File: src/rtl/rbcp_initiator.sv
// rbcp_initiator: RBCP register-bus master driven by a local command/response handshake
//
// Runs one RBCP read or write at a time. The sequence is IDLE -> SETUP -> STROBE -> WAIT -> RESP.
// If no ACK arrives within TIMEOUT cycles of WAIT, the transaction is aborted and a
// saturating timeout counter is incremented.
//
// Ports:
//   i_clk, i_rst_n                     clock, synchronous active-low reset
//   i_cmd_valid / o_cmd_ready          command handshake
//   i_cmd_write, i_cmd_addr, i_cmd_wd  command: 1 = write, address, write data
//   o_rsp_valid / i_rsp_ready          response handshake
//   o_rsp_rd, o_rsp_timeout            read data (00 for write or timeout), abort flag
//   o_rbcp_act, o_rbcp_addr, o_rbcp_wd RBCP bus-active, address, write data
//   o_rbcp_we, o_rbcp_re               single-cycle write / read strobes
//   i_rbcp_ack, i_rbcp_rd              slave acknowledge and read data
//   o_busy                             high in every state except IDLE
//   o_timeout_count                    saturating count of timed-out transactions
module rbcp_initiator #(
    parameter int TIMEOUT = 16,
    parameter int TO_W    = 16
) (
    input  logic        i_clk,
    input  logic        i_rst_n,
    input  logic        i_cmd_valid,
    output logic        o_cmd_ready,
    input  logic        i_cmd_write,
    input  logic [31:0] i_cmd_addr,
    input  logic [7:0]  i_cmd_wd,
    output logic        o_rsp_valid,
    input  logic        i_rsp_ready,
    output logic [7:0]  o_rsp_rd,
    output logic        o_rsp_timeout,
    output logic        o_rbcp_act,
    output logic [31:0] o_rbcp_addr,
    output logic [7:0]  o_rbcp_wd,
    output logic        o_rbcp_we,
    output logic        o_rbcp_re,
    input  logic        i_rbcp_ack,
    input  logic [7:0]  i_rbcp_rd,
    output logic        o_busy,
    output logic [15:0] o_timeout_count
);
    typedef enum logic [2:0] {IDLE, SETUP, STROBE, WAIT, RESP} state_t;

    state_t      r_state;
    logic        r_write;
    logic [TO_W-1:0] r_cnt;
    logic        r_cmd_ready, r_rsp_valid, r_rsp_to, r_act, r_we, r_re, r_busy;
    logic [31:0] r_addr;
    logic [7:0]  r_wd, r_rsp_rd;
    logic [15:0] r_to_cnt;

    always_ff @(posedge i_clk) begin
        if (!i_rst_n) begin
            r_state     <= IDLE;
            r_write     <= 1'b0;
            r_cnt       <= '0;
            r_cmd_ready <= 1'b1;
            r_rsp_valid <= 1'b0;
            r_rsp_to    <= 1'b0;
            r_act       <= 1'b0;
            r_we        <= 1'b0;
            r_re        <= 1'b0;
            r_busy      <= 1'b0;
            r_addr      <= '0;
            r_wd        <= '0;
            r_rsp_rd    <= '0;
            r_to_cnt    <= '0;
        end else begin
            r_we <= 1'b0;
            r_re <= 1'b0;
            case (r_state)
                IDLE: if (i_cmd_valid) begin
                    r_addr      <= i_cmd_addr;
                    r_wd        <= i_cmd_wd;
                    r_write     <= i_cmd_write;
                    r_cmd_ready <= 1'b0;
                    r_act       <= 1'b1;
                    r_busy      <= 1'b1;
                    r_state     <= SETUP;
                end
                SETUP: begin
                    r_we    <= r_write;
                    r_re    <= !r_write;
                    r_state <= STROBE;
                end
                STROBE, WAIT: begin
                    // ACK takes priority over the timeout condition in the same cycle
                    if (i_rbcp_ack) begin
                        r_state     <= RESP;
                        r_act       <= 1'b0;
                        r_rsp_valid <= 1'b1;
                        r_rsp_rd    <= r_write ? 8'h00 : i_rbcp_rd;
                        r_rsp_to    <= 1'b0;
                    end else if (r_state == STROBE) begin
                        r_cnt   <= '0;
                        r_state <= WAIT;
                    end else if (r_cnt == TO_W'(TIMEOUT - 1)) begin
                        r_state     <= RESP;
                        r_act       <= 1'b0;
                        r_rsp_valid <= 1'b1;
                        r_rsp_rd    <= 8'h00;
                        r_rsp_to    <= 1'b1;
                        r_to_cnt    <= &r_to_cnt ? r_to_cnt : r_to_cnt + 16'd1;
                    end else begin
                        r_cnt <= r_cnt + 1'b1;
                    end
                end
                RESP: if (i_rsp_ready) begin
                    r_rsp_valid <= 1'b0;
                    r_cmd_ready <= 1'b1;
                    r_busy      <= 1'b0;
                    r_state     <= IDLE;
                end
                default: r_state <= IDLE;
            endcase
        end
    end

    assign o_cmd_ready     = r_cmd_ready;
    assign o_rsp_valid     = r_rsp_valid;
    assign o_rsp_rd        = r_rsp_rd;
    assign o_rsp_timeout   = r_rsp_to;
    assign o_rbcp_act      = r_act;
    assign o_rbcp_addr     = r_addr;
    assign o_rbcp_wd       = r_wd;
    assign o_rbcp_we       = r_we;
    assign o_rbcp_re       = r_re;
    assign o_busy          = r_busy;
    assign o_timeout_count = r_to_cnt;
endmodule

File: config.mk
export PLATFORM = ihp-sg13g2
export DESIGN_NAME = rbcp_initiator
export DESIGN_NICKNAME = d
export VERILOG_FILES = /design/src/rtl/rbcp_initiator.sv
export SDC_FILE = /design/constraint.sdc
export NUM_CORES = 1
export LEC_CHECK = 0
export BUFFER_PORTS_ARGS = -buffer_cell sg13g2_buf_4
export CORE_AREA = 18 18 139 142
export DETAILED_ROUTE_END_ITERATION = 16
export DIE_AREA = 0 0 157 160
export PLACE_DENSITY = 0.94
export SETUP_SLACK_MARGIN = 0.15
export SYNTH_ARGS = -nofsm -noshare
export SYNTH_HDL_FRONTEND = slang
export SYNTH_SLANG_ARGS = --single-unit
export TNS_END_PERCENT = 30
File: constraint.sdc
create_clock -name i_clk -period 3.05 [get_ports i_clk]
set_input_delay 0.1525 -clock i_clk [delete_from_list [all_inputs] [get_ports i_clk]]
set_output_delay 0.1525 -clock i_clk [all_outputs]
set_load 0.05 [all_outputs]
==> results of run 1 <==
[synth_stat cells]
cell type	instances
nand3_1	12
nand2b_1	1
and3_1	5
and2_1	52
and4_2	1
or4_1	1
nand4_1	10
o21ai_1	16
tiehi	1
xor2_1	5
buf_4	2
nor2b_1	6
nor3_2	1
inv_1	21
a22oi_1	9
and4_1	2
nor3_1	17
nand2_1	18
nor4_1	4
buf_2	7
or3_2	1
nor2_1	25
nor2b_2	2
nand2b_2	1
a21oi_1	22
buf_1	8
mux2_1	48
dfrbpq_1	91
xnor2_1	4
or3_1	5
nand3b_1	3
nor4_2	5
or2_1	2
buf_8	2
[cell type report]
| type | instances | area share, % |
|---|---|---|
| Clock inverter | 5 | 0.251 |
| Timing Repair Buffer | 152 | 19.0 |
| Tie cell | 91 | 6.09 |
| Sequential cell | 91 | 41.1 |
| Multi-Input combinational cell | 278 | 28.9 |
| Inverter | 21 | 1.05 |
| Clock buffer | 17 | 3.62 |
[report_power, final]
part | total [mW] | internal [mW] | switching (mW)
logic | 0.357 | 0.165 | 0.192
registers | 1.70 | 1.68 | 0.0216
clock network | 0.693 | 0.400 | 0.293
total | 2.75 | 2.25 | 0.506
[per-layer routing]
metal / vias up / routed length [um] / global-route usage (%) / part of all wire (%)
Metal1: 1884 / - / - / -
Metal2: 1616 / 9380 / 25.0 / 57
Metal3: 97 / 6610 / 12.6 / 40
Metal4: 0 / 586 / 0.355 / 3.5
Metal5: - / 0 / 0 / 0
[registers in the layout (all words and copies together), names as in the netlist, 3 cells and up]
| register | flops |
|---|---|
| o_rbcp_addr | 32 |
| o_timeout_count | 16 |
| o_rbcp_wd | 8 |
| r_state | 3 |
| o_rsp_rd | 8 |
| r_cnt | 16 |
[through the flow]
step	cells	util (%)
finish	655	74.4
floorplan	500	-
global placement	627	70.8
detailed placement	627	70.8
CTS	653	74.2
global route	655	74.4
[what timing repair did]
| action | 4_1_cts | 5_1_grt |
|---|---|---|
| endpoints found under the hold margin | 4 | 2 |
| hold buffers | 4 | 2 |
| setup buffers | 0 | 0 |
[worst register-to-register path, delay by kind of cell, from the launching register on]
family	cells	stage delay (ns)
buf+inv	3	0.58
flops	1	0.22
mux	1	0.19
simple gates	3	0.55
[final timing paths]
check	start	to	cells past startpoint
worst min-delay path	i_rbcp_rd[4]	o_rsp_rd[4]	3
worst max register to register	r_state[1]	o_rbcp_wd[2]	7
worst max-delay path	r_state[1]	o_rbcp_wd[2]	7
worst min register to register	o_rsp_timeout	o_rsp_timeout	2
[logic make-up after synthesis]
family,count (synthesis),share of synthesized area (%)
XOR/XNOR,9,1.65
buffers and inverters,40,3.95
AO/OA/AOI/OAI,47,5.59
other,1,0.0918
flip-flops,91,56.4
AND/OR/NAND/NOR,174,21.3
multiplexers,48,11.0
[layout by cell type, fill, tap and decap left out]
cell / Yosys / routed
nand3b_1: 3 / 3
nand2_1: 18 / 18
xor2_1: 5 / 5
o21ai_1: 16 / 16
nand2b_2: 1 / 1
and3_1: 5 / 5
nor2_1: 25 / 25
buf_4: 2 / 125
and4_2: 1 / 1
nor2b_2: 2 / 2
or4_1: 1 / 1
a22oi_1: 9 / 9
nand3_1: 12 / 12
buf_8: 2 / 16
nand2b_1: 1 / 1
buf_1: 8 / 22
nor2b_1: 6 / 6
and4_1: 2 / 2
or3_2: 1 / 1
or2_1: 2 / 2
nor4_2: 5 / 5
and2_1: 52 / 52
xnor2_1: 4 / 4
nand4_1: 10 / 10
nor3_1: 17 / 17
inv_1: 21 / 26
a21oi_1: 22 / 22
dlygate4sd3_1: 0 / 6
dfrbpq_1: 91 / 91
nor3_2: 1 / 1
tiehi: 1 / 91
nor4_1: 4 / 4
mux2_1: 48 / 48
or3_1: 5 / 5
==> qor.yml, run 1 <==
global_route:
  grt-ovfl-total: 0
  grt_pass1_wl_um: 25700
  antenna_found_initial: 0
  grt_pass1_vias: 3610
  track_usage_pct: 9.15
  grt_max_degree: 17
sta:
  setup_violations: 0
  hold_ws_ns: 0.0307
  max_slew_margin_pct: 85.1
  clock-skew-final_ns: 0.00353
  tightest_slew_ns: 0.373
  worst_slack_ns: 1.39
  tns_ns: 0
  drv_fanout: 1
  hold_violations: 0
  period_needed_ns: 1.66
  rsz0062_at_grt: "no"
  fmax_mhz: 604
  final_max_slew_viol_count: 0
  min_period_over_period_pct: 54.3
layout:
  area_growth_pct: 37.1
  final_area_um2: 10800
  num_antenna_cells: 0
  final_net_count: 706
  multi_input_area_um2: 3130
  drive_gt1_share_pct: 23.2
  nFillCells: 587
  seqCellArea_um2: 4460
hold_path:
  worstHoldPathType: "in -> reg"
setup_path:
  cp_data_required_time_ns: 3.26
  r2r_setup_slack_ns: 1.39
  crit_family: "buffers and inverters"
  worstSetupPathType: "reg -> reg"
  critPathMaxFanout: 8
  worstPathCellList: "nor2_1 -> nand2_1 -> buf_1 -> buf_1 -> buf_1 -> mux2_1 -> and2_1"
  max_stage_delay_ns: 0.24
  worst_path_most_repeated_cell: "buf_1"
  crit_arrival_ns: 1.87
  setup.worst_path.end_class: "register"
  critical_path_buf_inv_count: 3
  start_kind: "register"
  crit_slowest_cell: "nand2_1"
status:
  violations: "max-fanout violations"
  outcome: "finished, violations left"
placed_design:
  dp_slack_ns: 1.45
  portBuffers: 124
  postPlaceCellArea_um2: 10300
  dp_hpwl_um: 13200
  gp_congestion: 0.471
logic_synthesis:
  synth.area.top_cells: "dfrbpq_1, mux2_1, and2_1"
  synthDominantCellAreaShare_pct: 56.4
  syn_area_um2: 7910
  ys_seq_area_share_pct: 56.4
  ys_warn_count: 1
  yosys.area.top_type: "dfrbpq_1"
  synth_area_per_cell_um2: 19.3
  synth-seq-cells: 91
  netlist_instances: 410
  yosysUniqueCellTypes: 34
cts:
  insertion_delay_ns: 0.33
  cts_tree: "built"
  htreeDepth: 4
  cts.reportedPaths.clkPinSlew_ns: 0.04
  ctsResizeCount: 0
  ctsRootBufferMaster: "buf_4"
  clk_path_buf_depth: 2
  cts.sinks: 91
  cts_made_buffers: 17
floorplan:
  initial_core_util_pct: 54.3
  core_um2: 14600
  die_width_um: 157
  nWellTaps: 0
  num_rows: 32
  io_pins: 125
  die-area_um2: 25100
  die_height_um: 160
drt:
  drc: 0
  wirelength_um: 16600
  vias_per_cell: 5.49
  ant_nets: 0
  first_pass_iters: 4
  wire_per_inst_um: 25.3
  num_vias: 3597
  drtIter0Drc: 224
power:
  p_per_area_nw_per_um2: 254
  ir_drop_v: 0.00330
  leakagePower_nw: 323
  p_total_mw: 2.75
job:
  cap_violations: 0
No activity file was read; power rests on OpenSTA's default activity.
==> inputs of run 2 (changes only) <==
- CORE_AREA: 18 18 139 142 -> 18 18 142 145
- DIE_AREA: 0 0 157 160 -> 0 0 160 163
- PLACE_DENSITY: 0.94 -> 0.91
- clock period: 3.05 -> 1.7 ns (I/O delays scaled with it)
==> qor.yml, run 2 (synthesized netlist as in run 1, its figures left out) <==
sta:
  fmax_mhz: 692
  hold_ws_ns: 0.0226
  rsz0062_at_grt: "yes"
  min_period_over_period_pct: 85.0
  clock-skew-final_ns: 0.00566
  period_needed_ns: 1.44
  drv_fanout: 1
  tightest_slew_ns: 0.388
  hold_violations: 0
  final_max_slew_viol_count: 0
  setup_violations: 0
  tns_ns: 0
  max_slew_margin_pct: 84.5
drt:
  first_pass_iters: 4
  dr_wl_metal3_um: 6860
  num_vias: 3777
  wire_per_inst_um: 26.1
  drc: 0
  drtIter0Drc: 231
  top_layer: "Metal5"
  wl_metal4_um: 763
  wl_metal2_um: 10100
  ant_nets: 0
  vias_per_cell: 5.55
  wirelength_um: 17700
layout:
  multi_input_area_um2: 3130
  area_growth_pct: 42.3
  num_antenna_cells: 0
  largest_reg_flops: 32
  final_common_cell: "buf_4"
  nFillCells: 604
  final_net_count: 732
  finish.utilization_pct: 73.1
  final_area_um2: 11200
  final_cell_mix: "buf_4, dfrbpq_1, tiehi, and2_1, mux2_1"
  drive_gt1_share_pct: 22.8
  seqCellArea_um2: 4460
power:
  p_per_area_nw_per_um2: 444
  leakagePower_nw: 361
  ir_drop_v: 0.00527
  p_total_mw: 5.00
floorplan:
  initial_core_util_pct: 51.4
  core_um2: 15400
  die_width_um: 160
  num_rows: 33
  io_pins: 125
  die-area_um2: 26100
  nWellTaps: 0
  die_height_um: 163
global_route:
  antenna_found_initial: 0
  grt_pass1_vias: 3668
  grt-ovfl-total: 0
  grt_pass1_wl_um: 25500
  track_usage_pct: 8.70
  grt_max_degree: 17
cts:
  htreeDepth: 4
  cts_made_buffers: 17
  ctsRootBufferMaster: "buf_4"
  cts.sinks: 91
  insertion_delay_ns: 0.33
  clk_path_buf_depth: 2
  cts.reportedPaths.clkPinSlew_ns: 0.04
  cts_tree: "built"
placed_design:
  dp_hpwl_um: 13200
  gp_congestion: 0.573
  portBuffers: 124
  postPlaceCellArea_um2: 10400
setup_path:
  worstPathCellList: "nor2_1 -> nand2_1 -> buf_4 -> buf_1 -> mux2_1 -> and2_1"
  max_stage_delay_ns: 0.27
  start_kind: "register"
  cp_data_required_time_ns: 1.91
  crit_slowest_cell: "nand2_1"
  worstSetupPathType: "reg -> reg"
  critPathMaxFanout: 7
  crit_arrival_ns: 1.66
  setup.worst_path.end_class: "register"
status:
  violations: "max-fanout violations"
  outcome: "finished, violations left"
hold_path:
  worstHoldPathType: "in -> reg"
job:
  cap_violations: 0
run 2: cell count changes in the layout (fill, tap and decap cells not counted), sizes merged:
cell,delta
dlygate4sd3,+22
buf,+4
run 2: timing repair:
item | in CTS | in global routing
setup buffers | 0 | 1
hold endpoints to repair | 10 | 18
endpoints found under the setup margin | 0 | 5
hold buffers | 10 | 18
gates resized for setup | 0 | 0
run 2: layout make-up:
type / count / area share (%)
clock buffer: 17 / 3.48
timing repair buffer: 178 / 21.9
sequential: 91 / 39.6
multi-input combinational: 278 / 27.8
inverter: 21 / 1.02
clock inverter: 5 / 0.242
tie: 91 / 5.87
run 2: path summary, 6_finish.rpt:
path            startpoint        endpoint  slack [ns]  cells after the start
max             r_state[1]    o_rbcp_wd[0]        0.26                      6
min          i_cmd_addr[3]  o_rbcp_addr[3]        0.02                      3
max reg2reg     r_state[1]    o_rbcp_wd[0]        0.26                      6
min reg2reg  o_rsp_timeout   o_rsp_timeout        0.29                      2
run 2: through the flow:
step                      setup slack [ns]  cells
after floorplan                      0.251    500
after CTS                            0.190    662
final                                0.255    681
after global routing                 0.146    681
after global placement               0.299    630
after detailed placement             0.205    630
run 2: metal layers:
layer   vias up  global-route usage [%]
Metal5        -                       0
Metal4        4                   0.249
Metal3      120                    12.0
Metal2     1712                    24.2
Metal1     1941                       -
run 2: power by group:
part	total [mW]	switching, mW	internal, mW
clock network	1.24	0.524	0.718
logic	0.694	0.364	0.330
registers	3.06	0.0416	3.02
run 2: worst max-delay path: cells and delay by family (launching register included):
kind	cells	cell delay, ns
buffers and inverters	2	0.32
DFF	1	0.22
and+or+nand+nor	3	0.60
muxes	1	0.17
==> inputs of run 3 (changes only) <==
- CORE_AREA: 18 18 142 145 -> 18 18 148 151
- DIE_AREA: 0 0 160 163 -> 0 0 166 169
- PLACE_DENSITY: 0.91 -> 0.87
- clock period: 1.7 -> 1.3 ns (I/O delays scaled with it)
==> qor.yml, run 3 (synthesized netlist as in run 1, its figures left out) <==
status:
  outcome: "finished, violations left"
  violations: "max-fanout violations"
layout:
  drive_gt1_share_pct: 27.6
  multi_input_area_um2: 3250
  final_net_count: 802
  final_common_cell: "buf_4"
  stdcell_count: 761
  num_antenna_cells: 0
  final_cell_mix: "buf_4, tiehi, dfrbpq_1, buf_1, and2_1"
  nFillCells: 647
  area_growth_pct: 54.7
  seqCellArea_um2: 4490
  largest_reg_flops: 32
sta:
  fmax_mhz: 809
  period_needed_ns: 1.24
  tightest_slew_ns: 0.212
  hold_ws_ns: 0.0179
  max_slew_margin_pct: 91.6
  clock-skew-final_ns: 0.00996
  rsz0062_at_grt: "yes"
  drv_fanout: 1
  final_max_slew_viol_count: 0
  worst_slack_ns: 0.0635
  min_period_over_period_pct: 95.1
  setup_violations: 0
  hold_violations: 0
floorplan:
  num_rows: 34
  io_pins: 125
  die-area_um2: 28100
  initial_core_util_pct: 47.5
  core_um2: 16700
  nWellTaps: 0
  die_width_um: 166
  die_height_um: 169
cts:
  clk_path_buf_depth: 2
  ctsRootBufferMaster: "buf_4"
  cts.reportedPaths.clkPinSlew_ns: 0.04
  cts.sinks: 91
  cts_made_buffers: 17
  cts_tree: "built"
  htreeDepth: 4
  insertion_delay_ns: 0.34
drt:
  drtIter0Drc: 253
  wire_per_inst_um: 27.0
  ant_nets: 0
  drc: 0
  vias_per_cell: 5.46
  wirelength_um: 20600
  first_pass_iters: 4
  num_vias: 4152
setup_path:
  r2r_setup_slack_ns: 0.06
  rr_worst_depth: 7
  r2r_start: "r_cnt[6]"
  max_stage_delay_ns: 0.20
  start_kind: "register"
  crit_slowest_cell: "dfrbpq_2"
  setup.worst_path.end_class: "register"
  critPathMaxFanout: 2
  crit_arrival_ns: 1.44
  cp_data_required_time_ns: 1.51
  worstPathCellList: "buf_1 -> and3_1 -> nand4_1 -> buf_2 -> nor3_2 -> mux2_1 -> a21oi_1"
  rr_endpoint: "r_cnt[15]"
  worstSetupPathType: "reg -> reg"
placed_design:
  dp_hpwl_um: 13600
  gp_congestion: 0.567
  dp_cells: 655
  dp_slack_ns: 0.0109
  portBuffers: 124
global_route:
  grt_pass1_vias: 4157
  grt_pass1_wl_um: 31000
  grt-ovfl-total: 0
  antenna_found_initial: 0
  grt_max_degree: 17
  track_usage_pct: 9.87
hold_path:
  min_from: "i_cmd_addr[23]"
  worstHoldPathType: "in -> reg"
  whs_endpoint: "o_rbcp_addr[23]"
  holdPathStages: 3
power:
  p_per_area_nw_per_um2: 555
  ir_drop_v: 0.00705
  leakagePower_nw: 395
job:
  cap_violations: 0
run 3: cell count changes in the layout (fill, tap and decap cells not counted), sizes merged:
cell / before / now
buf: 167 / 228
dlygate4sd3: 28 / 47
run 3: critical path, delay by kind of cell (launching register included):
| kind | cells | cell delay (ns) |
|---|---|---|
| flip-flops | 1 | 0.20 |
| AO/OA/AOI/OAI | 1 | 0.07 |
| AND/OR/NAND/NOR | 3 | 0.42 |
| buffers and inverters | 2 | 0.23 |
| multiplexers | 1 | 0.19 |
run 3: metrics by stage:
| stage | power, mW | area [um2] | util (%) | TNS, ns |
|---|---|---|---|---|
| after floorplan | 4.54 | 8570 | - | -0.181 |
| after global placement | 4.86 | 10600 | 63.4 | 0 |
| after detailed placement | 4.88 | 10600 | 63.4 | 0 |
| after CTS | 6.75 | 12000 | 72.1 | 0 |
| after global routing | 7.01 | 12200 | 73.5 | -0.145 |
| final | 6.79 | 12200 | 73.5 | 0 |
run 3: layout make-up:
| type | instances | share of cell area, % |
|---|---|---|
| clock buffers | 27 | 3.80 |
| clock inverters | 5 | 0.222 |
| inverters | 21 | 0.934 |
| multi-input cells | 278 | 26.6 |
| flip-flops and latches | 91 | 36.7 |
| tie cells | 91 | 5.40 |
| repair buffers | 248 | 26.4 |
run 3: worst max path at each step:
stage	endpoint	from	depth (start not counted)
2_1_floorplan	o_timeout_count[11]	o_timeout_count[3]	6
3_3_place_gp	o_timeout_count[9]	o_timeout_count[3]	6
3_5_place_dp	o_timeout_count[5]	r_cnt[5]	5
4_1_cts	o_timeout_count[3]	r_cnt[8]	5
5_1_grt	o_timeout_count[3]	r_cnt[6]	5
6_report	r_cnt[15]	r_cnt[6]	7
run 3: repair_timing:
action	in CTS	in global routing
endpoints found under the setup margin	69	87
pin swaps	15	43
endpoints found under the hold margin	45	2
resized for setup	20	32
hold buffers	45	2
setup buffers	16	11
run 3: metal layers:
| metal | GRT usage, % | share of wire [%] | routed length (um) |
|---|---|---|---|
| Metal2 | 29.0 | 58 | 11900 |
| Metal5 | 0 | 0 | 0 |
| Metal4 | 0.345 | 5.6 | 1140 |
| Metal3 | 12.5 | 37 | 7530 |
run 3: power by group:
part | internal [mW] | total, mW | switching, mW
registers | 3.95 | 4.01 | 0.0555
clock network | 1.03 | 1.78 | 0.752
logic | 0.495 | 1.01 | 0.510
